===== config.mk =====
export PLATFORM = asap7
export DESIGN_NAME = uart_rxd_deser_flat
export DESIGN_NICKNAME = d
export VERILOG_FILES = /design/src/rtl/uart_rxd_deser_if.sv /design/src/rtl/uart_rxd_deser.sv /design/src/flat_wrapper.sv
export SDC_FILE = /design/constraint.sdc
export NUM_CORES = 1
export LEC_CHECK = 0
export ABC_AREA = 1
export BUFFER_PORTS_ARGS = -buffer_cell BUFx2_ASAP7_75t_R
export CAP_MARGIN = 20
export CORE_MARGIN = 2
export CORE_UTILIZATION = 49
export CORNER = BC
export DETAILED_ROUTE_END_ITERATION = 10
export PLACE_DENSITY = 0.69
export SLEW_MARGIN = 20
export SYNTH_ARGS = -nofsm -noshare
export SYNTH_HDL_FRONTEND = slang
export SYNTH_SLANG_ARGS = --single-unit

===== constraint.sdc =====
# times in ps, capacitances in fF
create_clock -name i_clk -period 220 [get_ports i_clk]
set_input_delay 33 -clock i_clk [delete_from_list [all_inputs] [get_ports i_clk]]
set_output_delay 33 -clock i_clk [all_outputs]
set_load 3 [all_outputs]

===== src/rtl/uart_rxd_deser_if.sv =====
// ---------------------------------------------------------------------------
// uart_rxd_deser_if
//
// Write port of the receive FIFO that sits between the serial deserializer
// and uart_rxd_if. The deserializer is the master (it produces characters),
// the FIFO is the slave (it reports back when it cannot accept more).
//
// Signals:
//   rxd_fifo_wr     master -> slave  one-cycle write strobe
//   rxd_fifo_wdata  master -> slave  [7:0] data, [8] parity err, [9] frame err
//   rxd_fifo_wfull  slave -> master  FIFO full, write is suppressed
// ---------------------------------------------------------------------------
interface uart_rxd_deser_if;

   logic       rxd_fifo_wr;
   logic [9:0] rxd_fifo_wdata;
   logic       rxd_fifo_wfull;

   modport master (
      output rxd_fifo_wr,
      output rxd_fifo_wdata,
      input  rxd_fifo_wfull
   );

   modport slave (
      input  rxd_fifo_wr,
      input  rxd_fifo_wdata,
      output rxd_fifo_wfull
   );

endinterface : uart_rxd_deser_if


===== src/rtl/uart_rxd_deser.sv =====
// ---------------------------------------------------------------------------
// uart_rxd_deser
//
// Serial front end of the UART receive path. The asynchronous rxd line is
// synchronised, oversampled 16x per bit and framed into start / 8 data /
// optional parity / stop. Each completed character is pushed, together with
// its parity and frame error flags, into the receive FIFO.
//
// Parameters:
//   BAUD_DIV      i_clk cycles per oversample tick (bit = 16*BAUD_DIV clocks)
//
// Ports:
//   i_clk          UART-domain clock
//   i_rst          asynchronous active-low reset
//   i_rxd          asynchronous serial input, idle high
//   i_parity_en    1 = a parity bit follows the data bits
//   i_parity_odd   1 = odd parity, 0 = even (ignored without parity)
//   fifo           FIFO write port (master side): strobe, data, full
//   o_busy         high while a frame is being received
//   o_overrun      one-cycle pulse when a finished character is dropped
// ---------------------------------------------------------------------------
module uart_rxd_deser #(
   parameter int BAUD_DIV = 27
) (
   input  logic             i_clk,
   input  logic             i_rst,
   input  logic             i_rxd,
   input  logic             i_parity_en,
   input  logic             i_parity_odd,
   uart_rxd_deser_if.master fifo,
   output logic             o_busy,
   output logic             o_overrun
);

   // Oversampling ratio is tied to the 4-bit sample counter width.
   localparam int OVERSAMPLE = 16;
   localparam int SMP_W      = $clog2(OVERSAMPLE);
   localparam int DIV_W      = (BAUD_DIV > 1) ? $clog2(BAUD_DIV) : 1;

   localparam logic [DIV_W-1:0] DIV_LAST = DIV_W'(BAUD_DIV - 1);

   // The counter value is checked before it advances, so the tick seen with
   // count 6 is the one that reaches sample 7, and so on. This puts the
   // decision exactly 9 ticks into each bit.
   localparam logic [SMP_W-1:0] SMP_VOTE_A = SMP_W'(6);
   localparam logic [SMP_W-1:0] SMP_VOTE_B = SMP_W'(7);
   localparam logic [SMP_W-1:0] SMP_DECIDE = SMP_W'(8);

   typedef enum logic [2:0] {
      ST_IDLE,
      ST_START,
      ST_DATA,
      ST_PARITY,
      ST_STOP
   } state_e;

   // ------------------------------------------------------------------------
   // Input synchroniser and falling-edge detector.
   // rxd_prev_q is a third stage used only to find the 1->0 transition, so a
   // line that is already low when IDLE is entered never starts a frame.
   // ------------------------------------------------------------------------
   logic rxd_meta_q;
   logic rxd_s_q;
   logic rxd_prev_q;
   logic rxd_fall;

   always_ff @(posedge i_clk or negedge i_rst) begin
      if (!i_rst) begin
         // Reset to the idle (mark) level so release of reset is not an edge.
         rxd_meta_q <= 1'b1;
         rxd_s_q    <= 1'b1;
         rxd_prev_q <= 1'b1;
      end else begin
         // NOTE: non-blocking assignments here make each flop capture the
         // previous stage's old value, which is what builds the shift chain.
         rxd_meta_q <= i_rxd;
         rxd_s_q    <= rxd_meta_q;
         rxd_prev_q <= rxd_s_q;
      end
   end

   assign rxd_fall = rxd_prev_q & ~rxd_s_q;

   // ------------------------------------------------------------------------
   // Tick generator and sample counter.
   // Both are held at zero in IDLE, so they start from zero on START entry.
   // ------------------------------------------------------------------------
   state_e           state_q;
   logic [DIV_W-1:0] div_q;
   logic [DIV_W-1:0] div_d;
   logic [SMP_W-1:0] smp_q;
   logic [SMP_W-1:0] smp_d;
   logic             tick;

   assign tick = (div_q == DIV_LAST);

   always_comb begin
      // NOTE: defaulting every output first keeps this block free of latches
      // on paths that do not assign it.
      div_d = div_q;
      smp_d = smp_q;
      if (state_q == ST_IDLE) begin
         div_d = '0;
         smp_d = '0;
      end else if (tick) begin
         div_d = '0;
         smp_d = smp_q + SMP_W'(1);
      end else begin
         div_d = div_q + DIV_W'(1);
      end
   end

   always_ff @(posedge i_clk or negedge i_rst) begin
      if (!i_rst) begin
         div_q <= '0;
         smp_q <= '0;
      end else begin
         div_q <= div_d;
         smp_q <= smp_d;
      end
   end

   // ------------------------------------------------------------------------
   // Majority vote over samples 7, 8 and 9. The first two samples are held,
   // the third is the live synchronised line at the decision tick.
   // ------------------------------------------------------------------------
   logic vote_a_q;
   logic vote_b_q;
   logic decide;
   logic bit_val;

   always_ff @(posedge i_clk or negedge i_rst) begin
      if (!i_rst) begin
         vote_a_q <= 1'b1;
         vote_b_q <= 1'b1;
      end else begin
         if (tick && smp_q == SMP_VOTE_A) vote_a_q <= rxd_s_q;
         if (tick && smp_q == SMP_VOTE_B) vote_b_q <= rxd_s_q;
      end
   end

   assign decide  = tick && (smp_q == SMP_DECIDE);
   assign bit_val = (vote_a_q & vote_b_q) | (vote_a_q & rxd_s_q) | (vote_b_q & rxd_s_q);

   // ------------------------------------------------------------------------
   // Frame FSM with registered outputs.
   // Parity configuration is captured at START entry so a reconfiguration
   // mid-frame cannot change the frame length or the parity sense.
   // ------------------------------------------------------------------------
   logic [7:0] shift_q;
   logic [2:0] bit_cnt_q;
   logic       par_en_q;
   logic       par_odd_q;
   logic       perr_q;
   logic       wr_q;
   logic [9:0] wdata_q;
   logic       busy_q;
   logic       overrun_q;

   always_ff @(posedge i_clk or negedge i_rst) begin
      if (!i_rst) begin
         state_q   <= ST_IDLE;
         // NOTE: the shift register is a plain register, not a memory, so it
         // is reset along with the rest; a reset mid-frame leaves nothing
         // stale behind.
         shift_q   <= '0;
         bit_cnt_q <= '0;
         par_en_q  <= 1'b0;
         par_odd_q <= 1'b0;
         perr_q    <= 1'b0;
         wr_q      <= 1'b0;
         wdata_q   <= '0;
         busy_q    <= 1'b0;
         overrun_q <= 1'b0;
      end else begin
         // Strobes are single-cycle unless re-armed below.
         wr_q      <= 1'b0;
         overrun_q <= 1'b0;

         case (state_q)
            ST_IDLE: begin
               if (rxd_fall) begin
                  state_q   <= ST_START;
                  busy_q    <= 1'b1;
                  par_en_q  <= i_parity_en;
                  par_odd_q <= i_parity_odd;
                  perr_q    <= 1'b0;
                  bit_cnt_q <= '0;
               end
            end

            ST_START: begin
               if (decide) begin
                  if (bit_val) begin
                     // Line was high again at mid-bit: a glitch, not a start.
                     state_q <= ST_IDLE;
                     busy_q  <= 1'b0;
                  end else begin
                     state_q <= ST_DATA;
                  end
               end
            end

            ST_DATA: begin
               if (decide) begin
                  // LSB arrives first, so shift in from the top.
                  shift_q   <= {bit_val, shift_q[7:1]};
                  bit_cnt_q <= bit_cnt_q + 3'd1;
                  if (bit_cnt_q == 3'd7) begin
                     state_q <= par_en_q ? ST_PARITY : ST_STOP;
                  end
               end
            end

            ST_PARITY: begin
               if (decide) begin
                  perr_q  <= (bit_val != ((^shift_q) ^ par_odd_q));
                  state_q <= ST_STOP;
               end
            end

            ST_STOP: begin
               if (decide) begin
                  // Return to IDLE at mid stop bit so the next start edge
                  // can be caught even when frames are back-to-back.
                  state_q <= ST_IDLE;
                  busy_q  <= 1'b0;
                  if (fifo.rxd_fifo_wfull) begin
                     overrun_q <= 1'b1;
                  end else begin
                     wr_q    <= 1'b1;
                     wdata_q <= {~bit_val, perr_q, shift_q};
                  end
               end
            end

            default: begin
               state_q <= ST_IDLE;
               busy_q  <= 1'b0;
            end
         endcase
      end
   end

   assign fifo.rxd_fifo_wr    = wr_q;
   assign fifo.rxd_fifo_wdata = wdata_q;
   assign o_busy              = busy_q;
   assign o_overrun           = overrun_q;

endmodule : uart_rxd_deser


===== src/flat_wrapper.sv =====
// flat-port wrapper written by rule: the top's interface ports become plain ports
module uart_rxd_deser_flat 
#(
   parameter int BAUD_DIV = 27
)
  (i_clk, i_rst, i_rxd, i_parity_en, i_parity_odd, o_busy, o_overrun, fifo_rxd_fifo_wr, fifo_rxd_fifo_wdata, fifo_rxd_fifo_wfull);
  uart_rxd_deser_if fifo_i ();
  input  logic i_clk;
  input  logic i_rst;
  input  logic i_rxd;
  input  logic i_parity_en;
  input  logic i_parity_odd;
  output logic o_busy;
  output logic o_overrun;
  output wire logic [$bits(fifo_i.rxd_fifo_wr)-1:0] fifo_rxd_fifo_wr;
  output wire logic [$bits(fifo_i.rxd_fifo_wdata)-1:0] fifo_rxd_fifo_wdata;
  input wire logic [$bits(fifo_i.rxd_fifo_wfull)-1:0] fifo_rxd_fifo_wfull;
  assign fifo_rxd_fifo_wr = fifo_i.rxd_fifo_wr;
  assign fifo_rxd_fifo_wdata = fifo_i.rxd_fifo_wdata;
  assign fifo_i.rxd_fifo_wfull = fifo_rxd_fifo_wfull;
  uart_rxd_deser #(.BAUD_DIV(BAUD_DIV)) u_core (.i_clk(i_clk), .i_rst(i_rst), .i_rxd(i_rxd), .i_parity_en(i_parity_en), .i_parity_odd(i_parity_odd), .fifo(fifo_i), .o_busy(o_busy), .o_overrun(o_overrun));
endmodule

# After elaboration in Yosys (flattened, before gate mapping)
# Cells that the tools add are included.
# W data, S select, Z words.
[classes]
addsub = 3
eq_ne = 17
muxes = 30
bitwise_logic = 11
reduce_logical = 16
[op_table]
columns = ["operator", "n"]
rows = [
  ["$mux W3", 9],
  ["$pmux W3 S5", 1],
  ["$ne A2 B1 Y1 const B", 7],
  ["$mux W1", 12],
  ["$mux W5", 2],
  ["$reduce_and A3 Y1", 3],
  ["$eq A4 B3 Y1 const B", 2],
  ["$mux W4", 2],
  ["$reduce_xor A8 Y1", 1],
  ["$eq A3 B2 Y1 const B", 2],
  ["$eq A3 B3 Y1 const B", 2],
  ["$pmux W3 S2", 1],
  ["$reduce_and A6 Y1", 1],
  ["$reduce_bool A2 Y1", 3],
  ["$add A5 B1 Y5 const B", 1],
  ["$eq A5 B5 Y1 const B", 1],
  ["$reduce_and A5 Y1", 1],
  ["$add A4 B1 Y4 const B", 1],
  ["$and A1 B1 Y1", 4],
  ["$eq A4 B4 Y1 const B", 1],
  ["$not A1 Y1", 4],
  ["$pmux W1 S4", 1],
  ["$reduce_and A2 Y1", 2],
  ["$add A3 B1 Y3 const B", 1],
  ["9 further kinds", 12],
]
[word_totals]
register_bits = 44

# Logic depth before layout (Yosys ltp)
# Gate-level depths: netlist of run 1.
[logic_depth]
ltp_word = 6
ltp_mapped = 10

# Worst setup path after synthesis of run 1
# OpenSTA, ideal clock, no wires.
[synth_timing]
path_kind = "register to register"
startpoint = "reg u_core.div_q[0]"
endpoint = "reg u_core.bit_cnt_q[1]"
arrival_ps = 180.9
t_required_ps = 205.1
path_slack_ps = 24.2
stages_incl_launch_ff = 10
n_path_buf = 1
cell_sequence = "DFFASRHQNx1 INVx4 NOR3x2 NAND2x2 NOR2x2 BUFx6f NAND2x2 NAND2x2 AND2x2 NOR2x2"
[synth_via]
elab_chain_cells = 4
[synth_lines]
columns = ["element", "line_no", "text"]
rows = [
  ["start, declared", "uart_rxd_deser.sv:89", "logic [DIV_W-1:0] div_q;"],
  ["start signal, assigned", "uart_rxd_deser.sv:118", "div_q <= div_d;"],
  ["$eq A5 B5 Y1", "uart_rxd_deser.sv:95", "assign tick = (div_q == DIV_LAST);"],
  ["$logic_and A1 B1 Y1", "uart_rxd_deser.sv:142", "assign decide = tick && (smp_q == SMP_DECIDE);"],
  ["$ne A2 B1 Y1 (no source line)", "n/a", ""],
  ["$reduce_and A3 Y1 (no source line)", "n/a", ""],
  ["end signal, assigned", "uart_rxd_deser.sv:208", "bit_cnt_q <= bit_cnt_q + 3'd1;"],
  ["end, declared", "uart_rxd_deser.sv:151", "logic [2:0] bit_cnt_q;"],
]
# Every way passes these cells.
# A chain may end at the register's enable or synchronous reset.

# Worst setup path after layout of run 1
[layout_timing]
startpoint = "reg u_core.state_q[1]"
endpoint = "reg u_core.state_q[0]"
[layout_via]
elab_chain_cells = 3
elab_cells_between_ends = 13
[layout_lines]
columns = ["element", "line_no", "text"]
rows = [
  ["start, declared", "uart_rxd_deser.sv:88", "state_e state_q;"],
  ["start signal, assigned", "uart_rxd_deser.sv:210", "state_q <= par_en_q ? ST_PARITY : ST_STOP;"],
  ["$eq A3 B3 Y1 (tied with other cells)", "uart_rxd_deser.sv:180", "case (state_q)"],
  ["$ne A2 B1 Y1 (no source line)", "n/a", ""],
  ["$reduce_and A6 Y1 (no source line)", "n/a", ""],
]
# Several ways; a longest one is shown, not always the timed one.

==> summary.txt, run 1 <==
Post-Syn Area: 35.0 um2
Post-Syn Area per Cell: 0.148 um2
CTS sink cnt: 44
Area contributors post-synth: DFFASRHQNx1 (48%), OAI21x1 (9.0%), NAND2x1 (8.2%)
worst slew margin relative to its limit: 70.6%
vias per cell: 5.54
CP required: 250 ps
first-pass GRT wire length: 906 um
Slew Viols, Final: 0
Via Count: 2077
synthesized flop and latch total: 44
Fin. Hold Viols: 0
CTS tree: built
core region area: 67.8 um2
average wire per standard cell: 1.38 um
r2r worst-path depth: 8
worst skew pair latency: 40 ps
Synth Instances: 237
Main synth FF type: DFFASRHQNx1
Starting DRT DRC Count: 33
Max-Cap Viols: 0
post-DP HPWL: 411 um
share of cells above drive strength 1: 24.8%
Setup TNS: 0 ps
Reg-to-Reg End: u_core.state_q[0]
Crit Path Class: reg2reg
critical-path maximum fanout: 6
vertical die dimension: 12.5 um
FP Rows: 30
Clock Tree Buf Depth: 2
RSZ-0062 raised after global routing: false
First-pass DRT Iterations: 3
clock root cell: BUFx2
outcome: complete, no violations
post_cts resized: 0
r2r setup slk: 15 ps
all-layer global routing usage: 4.51%
area leader, netlist: DFFASRHQNx1
remaining antenna violation count: 0
minimum clock period: 205 ps
final period utilization: 93.4%
die width: 12.5 um
P_leak: 19.5 nW
Hold Path Class: in2reg
Initial Util: 51.7%
top-area cell type share of the netlist area: 47.6%
clk_skew: 4.02 ps
Tightest Pin Transition: 94.1 ps
I/O pin count: 19
Cell Pwr Density: 18000 mW/mm2
DRC Markers: 0
CP endpoint kind: flop
Worst VDD drop: 4.30 mV
TritonCTS buffer count: 5
post-synthesis sequential area ratio: 47.6%
largest net degree at the start of global routing: 29
htree depth: 2
top-count cell post-synth: DFFASRHQNx1
vias in the first global route: 2000
Routed WL: 519 um
WHS: 2.37 ps
Layout area overhead: 17.4%
total gr overflow: 0
Startpoint Class: flop
diodes inserted: 0
Port Buffers: 18
Post-synth ARST share: 100%
count of final setup violators: 0
Hold Crit Start: i_parity_en
Synth cell types: 27
fmax: 4870 MHz
worst hold path endpoint: u_core.par_en_q
top cells by count, synth: DFFASRHQNx1 (44), INVx1 (38), NAND2x1 (33)
hold path cells: 2
Die ar.: 155 um2
final net count: 320
Critical Path AT: 236 ps
gpl congestion: 0.560
Yosys warning total: 1
RR Startpoint: u_core.state_q[1]
Reg clk slew, reported paths: 30 ps
==> sequential cells by signal (all words and copies together), names as in the netlist <==
name	flops
u_core.bit_cnt_q	3
u_core.rxd_meta_q	1
u_core.vote_b_q	1
u_core.fifo.rxd_fifo_wr	1
u_core.rxd_prev_q	1
u_core.perr_q	1
u_core.par_en_q	1
u_core.rxd_s_q	1
u_core.vote_a_q	1
u_core.div_q	5
u_core.par_odd_q	1
u_core.o_overrun	1
u_core.shift_q	8
u_core.smp_q	4
u_core.state_q	3
u_core.o_busy	1
u_core.fifo.rxd_fifo_wdata	10
==> worst max-delay path, cell delays in order (launching register included) <==
cell	delay (ps)
DFFASRHQNx1	57
INVx1	20
AND3x1	41
NAND2x1	15
NAND2x1	15
INVx1	9
NAND2x1	17
OAI21x1	10
NAND2x1	11
==> layer usage <==
layer / wire, um / GRT usage, % / vias up
M7: 0 / 0 / -
M6: 0 / 0 / 0
M5: 16 / 1.37 / 0
M4: 36 / 1.57 / 16
M3: 261 / 9.21 / 68
M2: 205 / 9.78 / 1149
M1: - / - / 844
==> cell families (layout without fill, tap and decap cells) <==
family	count (synthesis)	after routing	share of synthesized area (%)
DFF	44	44	47.6
AOI/OAI and AO/OA	50	50	15.3
and+or+nand+nor	85	85	24.6
adders and majority gates	1	1	0.375
xor gates and xnor gates	10	10	4.58
other	1	44	0.125
buffers and inverters	46	81	7.33
==> stage by stage <==
step	power [W]	utilization (%)	cell area [um2]	worst slack, ps	cells
CTS	0.000744	60.6	41.1	15.1	375
global placement	0.000585	59.3	40.2	20.0	364
detailed placement	0.000587	59.3	40.2	18.2	364
finish	0.000739	60.6	41.1	14.6	375
global route	0.000771	60.6	41.1	5.91	375
floorplan	0.000543	-	36.9	24.2	280
==> layout by cell type, fill, tap and decap left out, drive strengths merged <==
cell       instances
AND3              13
OR2                3
AND4               1
NAND3              6
AOI21              4
MAJ                1
DFFASRHQN         44
AO21              14
INV               43
TIEHI             44
NAND2             36
XOR2               9
OAI21             27
OA21               5
XNOR2              1
NOR3               1
AND2               6
NOR2              19
BUF               38
==> worst max path at each step <==
stage | slack [ps] | to | from
CTS | 15 | u_core.state_q[0] | u_core.state_q[1]
detailed placement | 18 | u_core.state_q[0] | u_core.state_q[1]
floorplan | 24 | u_core.bit_cnt_q[1] | u_core.div_q[0]
global route | 6 | u_core.state_q[0] | u_core.state_q[1]
finish | 15 | u_core.state_q[0] | u_core.state_q[1]
global placement | 20 | u_core.state_q[0] | u_core.state_q[1]
==> where the power goes <==
| group | internal [W] | total, W | switching [W] | leakage [nW] |
|---|---|---|---|---|
| sequential | 0.000235 | 0.000270 | 0.0000350 | 4.56 |
| clock | 0.0000602 | 0.000158 | 0.0000973 | 0.478 |
| combinational | 0.000115 | 0.000311 | 0.000196 | 14.5 |
==> area by class of cell <==
class,count,area (um2)
Fill cell,405,26.7
Sequential cell,44,16.7
Multi-Input combinational cell,146,15.7
Timing Repair Buffer,31,2.41
Inverter,42,1.92
Tie cell,44,1.92
Tap cell,60,1.75
Clock buffer,7,0.612
Clock inverter,1,0.0875
==> timing repair <==
action	CTS	global route
setup buffers	0	0
setup endpoints to repair	0	0
endpoints found under the hold margin	2	0
hold buffers	3	0
Note: power is estimated with default switching activity, not from simulation.
==> run 2: changes to the inputs <==
--- a/config.mk
+++ b/config.mk
@@ -12,6 +12,7 @@
 export CORE_UTILIZATION = 49
 export CORNER = BC
 export DETAILED_ROUTE_END_ITERATION = 10
+export HOLD_SLACK_MARGIN = 3.0
 export PLACE_DENSITY = 0.69
 export SLEW_MARGIN = 20
 export SYNTH_ARGS = -nofsm -noshare
==> summary.txt, run 2 (synthesis results as in run 1) <==
Clock Tree Buf Depth: 2
remaining antenna violation count: 0
Starting DRT DRC Count: 31
Crit Path Class: reg2reg
Hold Path Class: in2reg
Via Count: 2081
FP Rows: 30
Worst VDD drop: 4.30 mV
CP endpoint kind: flop
diodes inserted: 0
Die ar.: 155 um2
Slew Viols, Final: 0
clk_skew: 4.08 ps
RR Startpoint: u_core.state_q[1]
post-DP HPWL: 411 um
RSZ-0062 raised after global routing: false
Flop pwr share: 36.5%
sw power: 0.000329 W
Cell Pwr Density: 17900 mW/mm2
average wire per standard cell: 1.37 um
gpl congestion: 0.560
Clk network pwr share: 21.3%
DRC Markers: 0
Startpoint Class: flop
final period utilization: 93.3%
CTS tree: built
Routed WL: 519 um
max reg flops: 10
P_leak: 19.6 nW
all-layer global routing usage: 4.52%
most frequent cells in the layout: DFFASRHQNx1 (44), TIEHIx1 (44), INVx1 (38), NAND2x1 (33), BUFx2 (30)
first-pass GRT wire length: 910 um
Int Pwr: 0.000411 W
vias per cell: 5.51
total gr overflow: 0
die width: 12.5 um
Net Sw Frac: 44.5%
share of cells above drive strength 1: 25.5%
htree depth: 2
count of final setup violators: 0
fmax: 4870 MHz
clock root cell: BUFx2
minimum clock period: 205 ps
Port Buffers: 18
Initial Util: 51.7%
Critical Path AT: 236 ps
Max-Cap Viols: 0
CP required: 250 ps
largest net degree at the start of global routing: 29
worst slew margin relative to its limit: 71.0%
total power: 0.000740 W
I/O pin count: 19
Tightest Pin Transition: 92.9 ps
vertical die dimension: 12.5 um
critical-path maximum fanout: 6
vias in the first global route: 2007
Hold Crit Start: i_rxd
Critical path origin: u_core.state_q[1]
worst skew pair latency: 40 ps
Fin. Hold Viols: 0
outcome: complete, no violations
Setup TNS: 0 ps
Gate power share: 42.2%
First-pass DRT Iterations: 3
CTS sink cnt: 44
TritonCTS buffer count: 5
Layout area overhead: 18.0%
final net count: 323
core region area: 67.8 um2
Reg clk slew, reported paths: 30 ps
-- run 2: cell types whose count changed in the layout (fill, tap and decap cells not counted), sizes merged --
cell,delta
BUF,+3
-- run 2: what timing repair did --
| action | 4_1_cts | 5_1_grt |
|---|---|---|
| hold endpoints to repair | 4 | 2 |
| hold buffers | 5 | 1 |
| resized for setup | 0 | 0 |
| setup buffers | 0 | 0 |
-- run 2: per-stage QoR --
stage	hold WS (ps)	std cells	util [%]	cell area [um2]	setup slack (ps)
6_report	12.8	378	61.0	41.3	14.7
5_1_grt	9.79	378	61.0	41.3	5.91
4_1_cts	3.57	377	60.9	41.3	15.1
3_5_place_dp	31.4	364	59.3	40.2	18.2
3_3_place_gp	31.2	364	59.3	40.2	20.0
2_1_floorplan	7.21	280	-	36.9	24.2
-- run 2: metal layers --
layer	global-route usage, %	vias up	routed length [um]
M1	-	850	-
M2	9.85	1148	206
M3	9.25	67	261
M4	1.49	16	35
M5	1.37	0	16
M6	0	0	0
M7	0	-	0
-- run 2: power groups by stage --
stage	logic (W)	registers, W	clock network, W
after floorplan	0.000267	0.000276	0
after global placement	0.000309	0.000276	0
after detailed placement	0.000310	0.000277	0
after CTS	0.000313	0.000270	0.000161
after global routing	0.000330	0.000273	0.000169
final	0.000312	0.000270	0.000158
-- run 2: area by class of cell --
type	instances	area, um2
Tie cell	44	1.92
Multi-Input combinational cell	146	15.7
Sequential cell	44	16.7
Clock inverter	1	0.0875
Inverter	42	1.92
Fill cell	404	26.5
Timing Repair Buffer	34	2.62
Clock buffer	7	0.612
Tap cell	60	1.75
-- run 2: final timing paths --
path,slack (ps),depth (start not counted),endpoint
min,13,3,u_core.rxd_meta_q
max reg2reg,15,8,u_core.state_q[0]
min reg2reg,31,1,u_core.rxd_s_q
min in group asynchronous,15,2,u_core.smp_q[3]
max in group asynchronous,140,3,u_core.shift_q[0]
max,15,8,u_core.state_q[0]
-- run 2: worst max-delay path: stages, from the launching register on --
cell         delay (ps)
DFFASRHQNx1          57
INVx1                20
AND3x1               41
NAND2x1              15
NAND2x1              15
INVx1                 9
NAND2x1              17
OAI21x1              10
NAND2x1              11
